**src/rtl/seq101_stream_ctrl.sv**
```systemverilog
// -----------------------------------------------------------------------------
// seq101_stream_ctrl
//   Frame sequencer for a serial "101" Mealy detector.
//
//   Operation
//     1. Accepts a parallel byte on a start request.
//     2. Clears the detector for one cycle.
//     3. Streams the byte MSB-first into the detector, one bit per clock.
//     4. Counts the detector's match pulses, saturating at 2**CNT_W-1.
//     5. Reports the count with a one-cycle done pulse.
//
//   Optional feature (macro SEQ101_CTRL_CONT_EN)
//     - A start seen in DONE is accepted and the next frame goes straight
//       to SHIFT, without the CLEAR cycle.
//     - The detector state therefore carries across the frame boundary.
//
//   Ports
//     clk        in   1       system clock, rising edge
//     rst_n      in   1       asynchronous active-low reset
//     start_i    in   1       frame request (sampled in IDLE, and DONE when continuous)
//     data_i     in   DATA_W  frame payload, captured on acceptance
//     busy_o     out  1       high in CLEAR, SHIFT and DONE
//     done_o     out  1       one-cycle pulse, count_o valid
//     count_o    out  CNT_W   match count of the last frame
//     det_clr_o  out  1       registered detector clear
//     det_din_o  out  1       serial bit to the detector
//     det_vld_o  out  1       high while det_din_o carries a frame bit
//     match_i    in   1       detector Mealy output
// -----------------------------------------------------------------------------
module seq101_stream_ctrl #(
   parameter int DATA_W = 8,
   parameter int CNT_W  = 4
) (
   input  logic              clk,
   input  logic              rst_n,
   input  logic              start_i,
   input  logic [DATA_W-1:0] data_i,
   output logic              busy_o,
   output logic              done_o,
   output logic [CNT_W-1:0]  count_o,
   output logic              det_clr_o,
   output logic              det_din_o,
   output logic              det_vld_o,
   input  logic              match_i
);

   localparam int               BCW      = $clog2(DATA_W);
   localparam logic [BCW-1:0]   LAST_BIT = BCW'(DATA_W - 1);
   localparam logic [CNT_W-1:0] CNT_MAX  = {CNT_W{1'b1}};

   typedef enum logic [1:0] {
      ST_IDLE  = 2'd0,
      ST_CLEAR = 2'd1,
      ST_SHIFT = 2'd2,
      ST_DONE  = 2'd3
   } state_t;

   state_t              state_r;
   state_t              state_s;
   logic                accept_s;
   logic [DATA_W-1:0]   shift_r;
   logic [BCW-1:0]      bit_cnt_r;
   logic [CNT_W-1:0]    count_r;
   logic                busy_r;
   logic                done_r;
   logic                clr_r;
   logic                vld_r;

   // State register.
   always_ff @(posedge clk or negedge rst_n) begin
      if (!rst_n) begin
         state_r <= ST_IDLE;
      end else begin
         state_r <= state_s;
      end
   end

   // Next-state logic and frame acceptance.
   always_comb begin
      state_s  = state_r;
      accept_s = 1'b0;
      case (state_r)
         ST_IDLE: begin
            if (start_i) begin
               accept_s = 1'b1;
               state_s  = ST_CLEAR;
            end else begin
               state_s  = ST_IDLE;
            end
         end
         ST_CLEAR: begin
            state_s = ST_SHIFT;
         end
         ST_SHIFT: begin
            // bit_cnt_r counts the bits already on det_din_o before this edge.
            if (bit_cnt_r == LAST_BIT) begin
               state_s = ST_DONE;
            end else begin
               state_s = ST_SHIFT;
            end
         end
         ST_DONE: begin
`ifdef SEQ101_CTRL_CONT_EN
            // Back-to-back frame: keep detector history, so no CLEAR cycle.
            if (start_i) begin
               accept_s = 1'b1;
               state_s  = ST_SHIFT;
            end else begin
               state_s  = ST_IDLE;
            end
`else
            state_s = ST_IDLE;
`endif
         end
         default: begin
            state_s = ST_IDLE;
         end
      endcase
   end

   // Status outputs are decoded from the next state and registered, so they
   // are glitch-free and line up with the state they describe.
   always_ff @(posedge clk or negedge rst_n) begin
      if (!rst_n) begin
         busy_r <= 1'b0;
         done_r <= 1'b0;
         clr_r  <= 1'b0;
         vld_r  <= 1'b0;
      end else begin
         busy_r <= (state_s != ST_IDLE);
         done_r <= (state_s == ST_DONE);
         clr_r  <= (state_s == ST_CLEAR);
         vld_r  <= (state_s == ST_SHIFT);
      end
   end

   // Frame datapath: payload shifter, bit counter and saturating match counter.
   always_ff @(posedge clk or negedge rst_n) begin
      if (!rst_n) begin
         shift_r   <= {DATA_W{1'b0}};
         bit_cnt_r <= {BCW{1'b0}};
         count_r   <= {CNT_W{1'b0}};
      end else if (accept_s) begin
         shift_r   <= data_i;
         bit_cnt_r <= {BCW{1'b0}};
         count_r   <= {CNT_W{1'b0}};
      end else if (state_r == ST_SHIFT) begin
         shift_r   <= {shift_r[DATA_W-2:0], 1'b0};
         bit_cnt_r <= bit_cnt_r + BCW'(1);
         if (match_i && (count_r != CNT_MAX)) begin
            count_r <= count_r + CNT_W'(1);
         end else begin
            count_r <= count_r;
         end
      end else begin
         shift_r   <= shift_r;
         bit_cnt_r <= bit_cnt_r;
         count_r   <= count_r;
      end
   end

   assign busy_o    = busy_r;
   assign done_o    = done_r;
   assign count_o   = count_r;
   assign det_clr_o = clr_r;
   assign det_vld_o = vld_r;
   assign det_din_o = shift_r[DATA_W-1];

endmodule
```
**config.mk**
```make
export PLATFORM = asap7
export DESIGN_NAME = seq101_stream_ctrl
export DESIGN_NICKNAME = d
export VERILOG_FILES = /design/src/rtl/seq101_stream_ctrl.sv
export SDC_FILE = /design/constraint.sdc
export NUM_CORES = 1
export LEC_CHECK = 0
export ABC_AREA = 1
export BUFFER_PORTS_ARGS = -buffer_cell BUFx3_ASAP7_75t_R
export CORE_MARGIN = 2
export CORE_UTILIZATION = 55
export CORNER = WC
export CTS_CLUSTER_SIZE = 24
export DETAILED_ROUTE_END_ITERATION = 16
export GPL_TIMING_DRIVEN = 0
export PLACE_DENSITY = 0.78
export SLEW_MARGIN = 20
export SYNTH_ARGS = -nofsm -noshare
export SYNTH_HDL_FRONTEND = slang
export SYNTH_SLANG_ARGS = --single-unit
export TNS_END_PERCENT = 5
```
**constraint.sdc**
```tcl
# times in ps, capacitances in fF
create_clock -name clk -period 360 [get_ports clk]
set_input_delay 54 -clock clk [delete_from_list [all_inputs] [get_ports clk]]
set_output_delay 54 -clock clk [all_outputs]
set_load 2 [all_outputs]
```
After elaboration in Yosys (flattened, before gate mapping) --
Cells that the tools add are included.
Cells by class: add/sub/neg operators 2, equal/unequal tests 8, mux-type cells 12, reduce and logical (&&, ||, !) cells 6
Operators with widths (number):
- $mux W8 | 2
- $mux W4 | 3
- $eq A2 B2 Y1 const B | 4
- $pmux W2 S4 | 1
- $mux W3 | 2
- $reduce_bool A2 Y1 | 3
- $add A4 B1 Y4 const B | 1
- $eq A2 B1 Y1 const B | 2
- $mux W1 | 4
- $ne A4 B4 Y1 const B | 1
- $add A3 B1 Y3 const B | 1
- $eq A3 B3 Y1 const B | 1
- $logic_not A2 Y1 | 1
- $reduce_and A2 Y1 | 1
- $logic_and A1 B1 Y1 | 1
Word-level totals: register bits after elaboration 21, input bits 12, output and inout port bits 9, logic and storage cells 36

Longest topological paths before layout --
Gate-level depths: netlist of run 1.
depth after elaboration 5, mapped depth 6, mapped depth without buffers 5

Worst setup path before layout of run 1 --
No wires, ideal clock.
path kind flip-flop to flip-flop, from register state_r[0], to register state_r[0], setup time 33.3 ps, arrival time 282.4 ps, required time 326.7 ps, slack 44.4 ps, cell stages (with the launch flop) 6, path buffers 1, period minus slack after synthesis 315.6 ps, cells stage by stage DFFASRHQNx1 > INVx3 > NOR2x2 > AND3x1 > BUFx6f > OR2x6
Between the ends: cells in the longest elaborated chain, start to end 2, elaborated cells on any way between the ends 5, classes of those cells eq/ne: 3; mux: 1; reduce/logical: 1
Ends and longest elaborated chain:
- from (decl) | line 58 | state_t state_r;
- from (signal assigned) | line 74 | state_r <= state_s;
- $eq A2 B2 Y1 (tied with other cells) | line 82 | case (state_r)
- $pmux W2 S4 (*) | line 82
- named net state_s[0] | line 59 | state_t state_s;
Mark *: on every way through the listed nets, which the timed path passes. The rest lies on a longest branch. A chain may end at the register's enable or synchronous reset.

Worst setup path after layout of run 1 --
Ends and elaborated chain as after synthesis.

==> results of run 1 <==
-- flip-flops by register name (all words and copies together), names as in the netlist --
name / cells
bit_cnt_r: 3
busy_o: 1
count_o: 4
det_clr_o: 1
det_vld_o: 1
done_o: 1
shift_r: 8
state_r: 2
-- cell families after synthesis --
| group | after synthesis |
|---|---|
| xor gates and xnor gates | 2 |
| AOI/OAI and AO/OA | 25 |
| other | 1 |
| buffers and inverters | 29 |
| DFF | 21 |
| and+or+nand+nor | 27 |
-- Yosys cell counts, drive strengths merged --
master     count
INV           24
DFFASRHQN     21
OAI21         11
NAND2         10
NOR2           8
AOI22          6
BUF            5
AOI21          4
AND3           2
AO21           2
NAND3          2
NOR3           2
AND2           1
AO22           1
OAI22          1
OR2            1
OR3            1
TIEHI          1
XNOR2          1
XOR2           1
-- cells in the final DEF (no fill, tap or decap) --
| cell | Yosys | routed |
|---|---|---|
| DFFASRHQNx1 | 21 | 21 |
| BUFx3 | 0 | 20 |
| BUFx4f | 1 | 1 |
| OR2x6 | 1 | 1 |
| AOI21x1 | 4 | 4 |
| INVx1 | 22 | 22 |
| NAND3x1 | 2 | 2 |
| OAI21x1 | 11 | 11 |
| NOR2x1 | 7 | 7 |
| AND3x1 | 2 | 2 |
| OR3x1 | 1 | 1 |
| TIEHIx1 | 1 | 21 |
| NAND2x1 | 10 | 10 |
| XOR2x2 | 1 | 1 |
| AO21x1 | 2 | 2 |
| NOR2x2 | 1 | 1 |
| AO22x2 | 1 | 1 |
| AOI22x1 | 6 | 6 |
| INVx2 | 1 | 1 |
| NOR3x1 | 2 | 2 |
| OAI22x1 | 1 | 1 |
| BUFx6f | 2 | 2 |
| BUFx2 | 2 | 15 |
| INVx3 | 1 | 1 |
| AND2x2 | 1 | 1 |
| XNOR2x2 | 1 | 1 |
-- metal layers --
metal	vias to the layer above	GRT usage [%]	part of all wire (%)	routed length (um)
M2	532	7.45	40	101
M4	13	2.45	8.6	22
M5	0	1.54	3.5	9
M3	42	7.00	47	121
M6	0	0	0	0
M1	409	-	-	-
M7	-	0	0	0
-- area by class of cell --
type / instances / area share (%)
Tie cell: 21 / 4.47
Clock buffer: 4 / 1.42
Multi-Input combinational cell: 54 / 30.2
Buffer: 5 / 2.70
Timing Repair Buffer: 29 / 11.7
Sequential cell: 21 / 38.8
Tap cell: 38 / 5.39
Inverter: 24 / 5.32
-- stage by stage --
stage                     area (sq um)  hold slack [ps]  worst slack (ps)  cells  utilization [%]
after global routing              20.5             4.15              10.7    196             75.7
final                             20.5             7.76              22.6    196             75.7
after global placement            19.6             69.1              28.2    183             72.2
after floorplan                   16.7             25.8              44.4    125                -
after CTS                         20.0            0.404              22.3    188             73.5
after detailed placement          19.6             69.7              27.8    183             72.2
-- power breakdown --
part	total, mW	internal, mW	switching [mW]
Sequential	0.0885	0.0755	0.0129
Combinational	0.117	0.0504	0.0669
Clock	0.0247	0.00882	0.0159
Total	0.231	0.135	0.0956
-- critical path: stages, from the launching register on --
cell         delay, ps
DFFASRHQNx1        121
INVx3               35
NOR2x2              49
AND3x1              55
BUFx6f              28
OR2x6               28
-- worst paths after layout --
check	start	slack (ps)	cells after the start	to
hold / removal	data_i[3]	8	3	shift_r[3]$_DFFE_PN0P_
setup / recovery	state_r[0]$_DFF_PN0_	23	5	state_r[0]$_DFF_PN0_
min in group asynchronous	rst_n	23	3	count_o[1]$_DFFE_PN0P_
setup reg to reg	state_r[0]$_DFF_PN0_	23	5	state_r[0]$_DFF_PN0_
max in group asynchronous	rst_n	297	3	done_o$_DFF_PN0_
hold reg to reg	shift_r[5]$_DFFE_PN0P_	81	1	shift_r[5]$_DFFE_PN0P_
-- what timing repair did --
item                       CTS  global route
setup endpoints to repair    0             0
setup buffers                0             0
hold buffers                 1             8
hold endpoints to repair    21            11
==> summary.md, run 1 <==
| Metric | Value |
|---|---|
| Simple-Gate Fraction of Synth Area | `between 15 and 20%` |
| Pleak | `191 nW` |
| Post-Syn Instances | `approximately 110` |
| # IOs | `21` |
| Post-synth top area share | `between 50 and 60%` |
| Mapped Area | `approximately 16 sq um` |
| Min-Delay Path Class | `in -> reg` |
| # diodes | `0` |
| Dominant cells by area after synthesis | `DFFASRHQNx1, OAI21x1, INVx1` |
| RSZ-0062 raised after global routing | `false` |
| Final Setup Violations | `0` |
| CTS tree | `built` |
| TritonCTS Sinks | `21` |
| Rel. slew slack | `about 70%` |
| CTS Root Cell | `BUFx2` |
| Compound-Gate Fraction of Synth Area | `19.5%` |
| First-pass GRT wire length | `between 400 and 500 um` |
| Synth unique cells | `25` |
| Adder-cell share of the synthesized area | `0%` |
| Avg WL per Cell | `about 1.3 um` |
| Final RePlAce weighted congestion | `approximately 0.51` |
| Core area | `about 27 sq um` |
| Synth warnings | `1` |
| Max Slew Vio Count | `0` |
| Largest family of logic cells by synthesized area | `compound AO/OA/AOI/OAI gates` |
| Startpoint Class | `flip-flop` |
| Max Clock Freq | `~3000 MHz` |
| Via count | `approximately 1000` |
| Total CTS buffers | `3` |
| Fin. Hold Viols | `0` |
| Clk slew on worst S/H paths | `about 54 ps` |
| H-tree depth | `1` |
| DR iter-0 viols | `12` |
| Average via count per standard cell | `between 5 and 6` |
| Global Route Usage Sum | `around 3.7%` |
| Least-Margin Pin Slew | `about 100 ps` |
| CP required | `409 ps` |
| Peak VDD IR | `a little over 0.006 V` |
| Reg area | `7.96 sq um` |
| Power Density | `11200 mW/mm^2` |
| Largest net degree at the start of global routing | `22` |
| Final min period | `337 ps` |
| Status | `finished, final reports clean` |
| Fillers | `around 150` |
| Drt first pass iters | `3` |
| DIE WIDTH | `9.37 um` |
| Power Total | `between 200 and 250 uW` |
| Post-synth top area cell | `DFFASRHQNx1` |
| Area grow syn2layout | `29.5%` |
| DPL Wire Length | `between 200 and 250 um` |
| Number of global-route vias before repair | `968` |
| PortBufs | `20` |
| Final worst-path cycle share | `a little over nine tenths` |
| XOR/XNOR Fraction of Synth Area | `between 2 and 2.5%` |
| Crit path DAT | `just under 400 ps` |
| Grt ovf | `0` |
| CTS Buffer Depth | `2` |
| Routed WL | `255 um` |
| Area of the multi-input gates | `about 6.2 sq um` |
| Sum Neg Setup Slack | `0 ps` |
| Num rows | `19` |
| Number of synthesized register bits | `21` |
| Nets | `171` |
| Final ANT Viol Nets | `0` |
| Clock Skews | `between 6 and 7 ps` |
| Clock latency on the worst-skew pair | `approximately 70 ps` |
| Endpoint class of the critical path | `flip-flop` |
| Share of cells above drive strength 1 | `between 20% and 30%` |
| Die area | `87.8 sq um` |
| Max Cap Viol | `0` |
| Initial core utilization | `between 50% and 60%` |
| Register area share after synthesis | `between 50% and 60%` |
| Worst Setup Path Type | `reg -> reg` |
| Resize count post-CTS | `0` |
| CP max FO | `9` |
| Mean Syn Cell Area | `0.151 sq um` |
| Drt drc | `0` |
| Die H | `about 9.4 um` |
(Power assumes the default switching activity.)
==> run 2: changes to the inputs <==
- ABC_AREA: 1 -> unset
- CORE_MARGIN: 2 -> 1.5
- PLACE_DENSITY: 0.78 -> 0.79
==> summary.md, run 2 <==
| Metric | Value |
|---|---|
| Worst Setup Path Type | `reg -> reg (unchanged)` |
| DPL Wire Length | `201 um (about the same)` |
| Most frequent cells in the layout | `DFFASRHQNx1, TIEHIx1, BUFx3 (was INVx1, DFFASRHQNx1, TIEHIx1)` |
| Global Route Usage Sum | `4.67% (was 3.75%)` |
| Average via count per standard cell | `5.67 (was 5.08)` |
| Largest net degree at the start of global routing | `22 (unchanged)` |
| Status | `finished, final reports clean (unchanged)` |
| Part of the power in combinational logic | `47.5% (was 50.9%)` |
| Clock Skews | `6.25 ps (was 6.74 ps)` |
| CTS Root Cell | `BUFx2 (unchanged)` |
| Non-Filler Instances | `181 (was 196)` |
| Routed WL | `247 um (was 255 um)` |
| Synth unique cells | `23 (was 25)` |
| DR iter-0 viols | `24 (was 12)` |
| CP required | `409 ps (about the same)` |
| Rel. slew slack | `54.9% (was 68.4%)` |
| Final ANT Viol Nets | `0 (unchanged)` |
| Total CTS buffers | `3 (unchanged)` |
| Clock Power Share | `10.8% (was 10.7%)` |
| Cells after DPL | `176 (was 183)` |
| Final Setup Violations | `0 (unchanged)` |
| Via count | `1027 (was 996)` |
| Largest register FFs | `8 (unchanged)` |
| Nets | `158 (was 171)` |
| First-pass GRT wire length | `416 um (was 429 um)` |
| CP Cell Sequence | `INVx2 > AND4x2 > AO21x1 > OA211x2 > BUFx6f (was INVx3 > NOR2x2 > AND3x1 > BUFx6f > OR2x6)` |
| Drt drc | `0 (unchanged)` |
| Final worst-path cycle share | `94.9% (was 93.7%)` |
| Post-synth top area cell | `DFFASRHQNx1 (unchanged)` |
| RSZ-0062 raised after global routing | `false (unchanged)` |
| Sequential Power Share | `41.7% (was 38.4%)` |
| Reg2reg start | `state_r[1]$_DFF_PN0_ (was state_r[0]$_DFF_PN0_)` |
| Switching share of power | `36.3% (was 41.5%)` |
| Die H | `8.23 um (was 9.37 um)` |
| Worst Reg-to-Reg Cells | `5 (unchanged)` |
| Die area | `67.7 sq um (was 87.8 sq um)` |
| Top post-synthesis cells by count | `DFFASRHQNx1, INVx1, AO22x1 (was INVx1, DFFASRHQNx1, OAI21x1)` |
| Max Cap Viol | `0 (unchanged)` |
| Post-synth top area share | `53.0% (was 50.2%)` |
| Fillers | `129 (was 153)` |
| Synth warnings | `1 (unchanged)` |
| Startpoint Class | `flip-flop (unchanged)` |
| Switch Pwr | `81.9 uW (was 95.6 uW)` |
| Power Density | `11800 mW/mm^2 (was 11200 mW/mm^2)` |
| Crit-path max cell delay | `121 ps (about the same)` |
| Clk slew on worst S/H paths | `52 ps (was 54 ps)` |
| # diodes | `0 (unchanged)` |
| Post-Syn Instances | `100 (was 105)` |
| Mean Syn Cell Area | `0.150 sq um (was 0.151 sq um)` |
| Register area share after synthesis | `53.0% (was 50.2%)` |
| Initial core utilization | `59.6% (was 58.4%)` |
| Sum Neg Setup Slack | `0 ps (unchanged)` |
| Largest Register | `shift_r (unchanged)` |
| Area grow syn2layout | `26.9% (was 29.5%)` |
| Drt first pass iters | `2 (was 3)` |
| Grt ovf | `0 (unchanged)` |
| Area of the multi-input gates | `5.23 sq um (was 6.21 sq um)` |
| Main synth FF type | `DFFASRHQNx1 (unchanged)` |
| Dominant cells by area after synthesis | `DFFASRHQNx1, AO22x1, INVx1 (was DFFASRHQNx1, OAI21x1, INVx1)` |
| DIE WIDTH | `8.23 um (was 9.37 um)` |
| Crit path DAT | `391 ps (was 386 ps)` |
| Dpl cell area | `18.7 sq um (was 19.6 sq um)` |
| Worst reg2reg setup slack | `18 ps (was 23 ps)` |
| Share of cells above drive strength 1 | `31.7% (was 29.1%)` |
| H-tree depth | `1 (unchanged)` |
| CP max FO | `5 (was 9)` |
| Least-Margin Pin Slew | `144 ps (was 101 ps)` |
| Reg area | `7.96 sq um (unchanged)` |
| PortBufs | `20 (unchanged)` |
| CP max stage cell | `DFFASRHQNx1 (unchanged)` |
| Number of synthesized register bits | `21 (unchanged)` |
| Async SR Flop Fraction | `100% (unchanged)` |
| Worst r2r dst | `count_o[2]$_DFFE_PN0P_ (was state_r[0]$_DFF_PN0_)` |
| Final RePlAce weighted congestion | `0.517 (was 0.510)` |
| TritonCTS Sinks | `21 (unchanged)` |
| Max Slew Vio Count | `0 (unchanged)` |
| Clock latency on the worst-skew pair | `68 ps (was 70 ps)` |
| Endpoint class of the critical path | `flip-flop (unchanged)` |
| Most frequent cell after synthesis | `DFFASRHQNx1 (was INVx1)` |
| Final min period | `342 ps (was 337 ps)` |
| Min-Delay Path Class | `in -> async (was in -> reg)` |
| # IOs | `21 (unchanged)` |
| Fin. Hold Viols | `0 (unchanged)` |
| Avg WL per Cell | `1.36 um (was 1.30 um)` |
| Core area | `25.2 sq um (was 27.1 sq um)` |
| Num rows | `18 (was 19)` |
| CTS tree | `built (unchanged)` |
| CTS Buffer Depth | `2 (unchanged)` |
| Int Pwr | `143 uW (was 135 uW)` |
| Worst Hold Slack | `3.77 ps (was 7.76 ps)` |
| Mapped Area | `15.0 sq um (was 15.9 sq um)` |
| Resize count post-CTS | `0 (unchanged)` |
| Number of global-route vias before repair | `992 (was 968)` |
| Pleak | `179 nW (was 191 nW)` |
| Peak VDD IR | `0.00550 V (was 0.00607 V)` |
| Final instance area | `19.1 sq um (was 20.5 sq um)` |
| Max Clock Freq | `2930 MHz (was 2960 MHz)` |
run 2: worst max-delay path: cells and delay by family (launching register included):
family / cells / cell delay, ps
buf+inv: 2 / 56
flops: 1 / 121
compound gates: 2 / 75
simple gates: 1 / 69
run 2: final cells by class:
cell class	count	area share [%]
sequential	21	41.8
clock buffer	4	1.53
inverter	24	5.89
timing repair buffer	21	9.56
multi-input combinational	48	27.5
tap	36	5.51
tie	21	4.82
buffer	6	3.44
run 2: per-layer routing:
| metal | share of wire (%) | track usage, % | wire, um | up-vias |
|---|---|---|---|---|
| M2 | 35 | 9.67 | 87 | 557 |
| M1 | - | - | - | 397 |
| M5 | 6.5 | 1.97 | 16 | 0 |
| M6 | 0 | 0 | 0 | 0 |
| M3 | 51 | 9.81 | 125 | 54 |
| M7 | 0 | 0 | 0 | - |
| M4 | 7.3 | 1.33 | 18 | 19 |
run 2: worst max-delay path by stage:
| stage | start | to | slack [ps] | depth (start not counted) |
|---|---|---|---|---|
| after global placement | state_r[1]$_DFF_PN0_ | count_o[2]$_DFFE_PN0P_ | 28 | 5 |
| final | state_r[1]$_DFF_PN0_ | count_o[2]$_DFFE_PN0P_ | 18 | 5 |
| after CTS | state_r[1]$_DFF_PN0_ | count_o[2]$_DFFE_PN0P_ | 21 | 5 |
| after detailed placement | state_r[1]$_DFF_PN0_ | count_o[2]$_DFFE_PN0P_ | 24 | 5 |
| after floorplan | state_r[1]$_DFF_PN0_ | count_o[2]$_DFFE_PN0P_ | 37 | 5 |
| after global routing | state_r[1]$_DFF_PN0_ | shift_r[0]$_DFFE_PN0P_ | 10 | 4 |
run 2: stage by stage:
stage | utilization (%) | setup slack (ps) | power [mW]
after CTS | 75.6 | 20.8 | 0.226
after detailed placement | 74.2 | 24.4 | 0.203
final | 75.6 | 18.3 | 0.225
after global placement | 74.2 | 28.1 | 0.200
after global routing | 75.6 | 9.69 | 0.234
after floorplan | - | 37.0 | 0.178
run 2: cell families (layout without fill, tap and decap cells):
kind of cell | after synthesis | in the layout | share of synthesized area [%]
other | 1 | 21 | 0.291
AOI/OAI and AO/OA | 30 | 30 | 23.6
DFF | 21 | 21 | 53.0
buffers and inverters | 30 | 55 | 11.8
and+or+nand+nor | 18 | 18 | 11.3
run 2: power groups by stage:
stage / clock [mW] / combinational (mW) / sequential (mW)
3_3_place_gp: 0 / 0.105 / 0.0950
4_1_cts: 0.0244 / 0.108 / 0.0941
3_5_place_dp: 0 / 0.107 / 0.0957
5_1_grt: 0.0264 / 0.112 / 0.0956
6_report: 0.0242 / 0.107 / 0.0941
2_1_floorplan: 0 / 0.0847 / 0.0935
run 2: repair_timing:
item / in CTS / in global routing
endpoints found under the hold margin: 21 / 0
setup buffers: 0 / 0
hold buffers: 1 / 0
==> run 3: changes to the inputs <==
- CORE_UTILIZATION: 55 -> 30
- PLACE_DENSITY: 0.79 -> 0.49
==> summary.md, run 3 (synthesis results as in run 2) <==
| Metric | Value |
|---|---|
| Final Setup Violations | `0 (unchanged)` |
| Die H | `10.1 um (was 8.23 um)` |
| Endpoint class of the critical path | `flip-flop (unchanged)` |
| Largest net degree at the start of global routing | `22 (unchanged)` |
| Worst Setup Path Type | `reg -> reg (unchanged)` |
| Crit path DAT | `393 ps (was 391 ps)` |
| Total CTS buffers | `3 (unchanged)` |
| Global Route Usage Sum | `3.70% (was 4.67%)` |
| CP required | `406 ps (was 409 ps)` |
| Grt ovf | `0 (unchanged)` |
| Via count | `998 (was 1027)` |
| Final instance area | `19.5 sq um (was 19.1 sq um)` |
| Share of cells above drive strength 1 | `31.7% (unchanged)` |
| CTS tree | `built (unchanged)` |
| PortBufs | `20 (unchanged)` |
| Dpl cell area | `19.1 sq um (was 18.7 sq um)` |
| Avg WL per Cell | `1.43 um (was 1.36 um)` |
| M3 Wirelength | `130 um (was 125 um)` |
| Least-Margin Pin Slew | `147 ps (was 144 ps)` |
| Fin. Hold Viols | `0 (unchanged)` |
| Pre-CTS setup slack | `21.6 ps (was 24.4 ps)` |
| Core area | `47.4 sq um (was 25.2 sq um)` |
| Rel. slew slack | `54.1% (was 54.9%)` |
| Area grow syn2layout | `29.6% (was 26.9%)` |
| TritonCTS Sinks | `21 (unchanged)` |
| Critical Path Start | `state_r[1]$_DFF_PN0_ (unchanged)` |
| Final worst-path cycle share | `96.4% (was 94.9%)` |
| Average via count per standard cell | `5.12 (was 5.67)` |
| Status | `finished, final reports clean (unchanged)` |
| DIE WIDTH | `10.1 um (was 8.23 um)` |
| Min-Delay Path Class | `in -> async (unchanged)` |
| Drt first pass iters | `2 (unchanged)` |
| Max Slew Vio Count | `0 (unchanged)` |
| Fin util | `41.1% (was 75.6%)` |
| Max Clock Freq | `2880 MHz (was 2930 MHz)` |
| Die area | `102 sq um (was 67.7 sq um)` |
| CTS Buffer Depth | `2 (unchanged)` |
| Number of global-route vias before repair | `990 (was 992)` |
| # IOs | `21 (unchanged)` |
| Initial core utilization | `31.7% (was 59.6%)` |
| Max Cap Viol | `0 (unchanged)` |
| Sum Neg Setup Slack | `0 ps (unchanged)` |
| Worst Reg-to-Reg Cells | `5 (unchanged)` |
| Nets | `158 (unchanged)` |
| Startpoint Class | `flip-flop (unchanged)` |
| Final RePlAce weighted congestion | `0.480 (was 0.517)` |
| Drt drc | `0 (unchanged)` |
| Peak VDD IR | `0.00191 V (was 0.00550 V)` |
| Pleak | `179 nW (about the same)` |
| Final ANT Viol Nets | `0 (unchanged)` |
| Largest register FFs | `8 (unchanged)` |
| First-pass GRT wire length | `477 um (was 416 um)` |
| DPL Wire Length | `205 um (was 201 um)` |
| M4 wire len | `19 um (was 18 um)` |
| Reg2reg start | `state_r[1]$_DFF_PN0_ (unchanged)` |
| M2 Wirelength | `120 um (was 87 um)` |
| Power Density | `11600 mW/mm^2 (was 11800 mW/mm^2)` |
| Largest Register | `shift_r (unchanged)` |
| Resize count post-CTS | `0 (unchanged)` |
| CTS Root Cell | `BUFx2 (unchanged)` |
| Clock latency on the worst-skew pair | `69 ps (was 68 ps)` |
| Most frequent cells in the layout | `DFFASRHQNx1, TIEHIx1, BUFx3 (unchanged)` |
| # diodes | `0 (unchanged)` |
| Num rows | `25 (was 18)` |
| Clk slew on worst S/H paths | `56 ps (was 52 ps)` |
| H-tree depth | `1 (unchanged)` |
| Final Worst Setup Slack | `12.9 ps (was 18.3 ps)` |
| RSZ-0062 raised after global routing | `false (unchanged)` |
| DR iter-0 viols | `22 (was 24)` |
| Clock Skews | `6.31 ps (was 6.25 ps)` |
| Worst Hold Slack | `2.40 ps (was 3.77 ps)` |
| Final min period | `347 ps (was 342 ps)` |
| Routed WL | `278 um (was 247 um)` |
| CP max FO | `5 (unchanged)` |
run 3: through the flow:
step / power, mW / cells
finish: 0.226 / 195
global route: 0.237 / 195
CTS: 0.228 / 195
detailed placement: 0.204 / 190
global placement: 0.203 / 190
floorplan: 0.178 / 120
run 3: area by class of cell:
class	count	area [sq um]
plain buffers	6	0.656
clock buffers	4	0.292
fillers	237	27.9
inverters	24	1.12
multi-input cells	48	5.23
flip-flops and latches	21	7.96
well taps	50	1.46
tie cells	21	0.919
repair buffers	21	1.82
run 3: worst max-delay path, stage by stage (launching register included):
cell and delay (ps):
DFFASRHQNx1 122, INVx2 34, AND4x2 70, AO21x1 34
OA211x2 41, BUFx6f 24
run 3: path summary, 6_finish.rpt:
check / endpoint / slack, ps
worst max register to register: count_o[2]$_DFFE_PN0P_ / 13
min in group clk: bit_cnt_r[2]$_DFFE_PN0P_ / 21
worst min register to register: shift_r[4]$_DFFE_PN0P_ / 81
max in group asynchronous: state_r[1]$_DFF_PN0_ / 322
worst max-delay path: count_o[2]$_DFFE_PN0P_ / 13
worst min-delay path: shift_r[0]$_DFFE_PN0P_ / 2
run 3: per-layer routing:
layer / global-route usage (%) / part of all wire [%]
M2: 8.30 / 43
M3: 6.81 / 47
M4: 1.65 / 6.8
M5: 1.38 / 2.5
M6: 0 / 0
M7: 0 / 0
run 3: what timing repair did:
item	in CTS	in global routing
endpoints found under the hold margin	21	0
hold buffers	1	0
setup endpoints to repair	0	1
setup buffers	0	0
run 3: report_power, final:
part	internal [mW]	total, mW	switching (mW)
combinational	0.0548	0.108	0.0527
sequential	0.0797	0.0937	0.0139
clock	0.00883	0.0250	0.0162
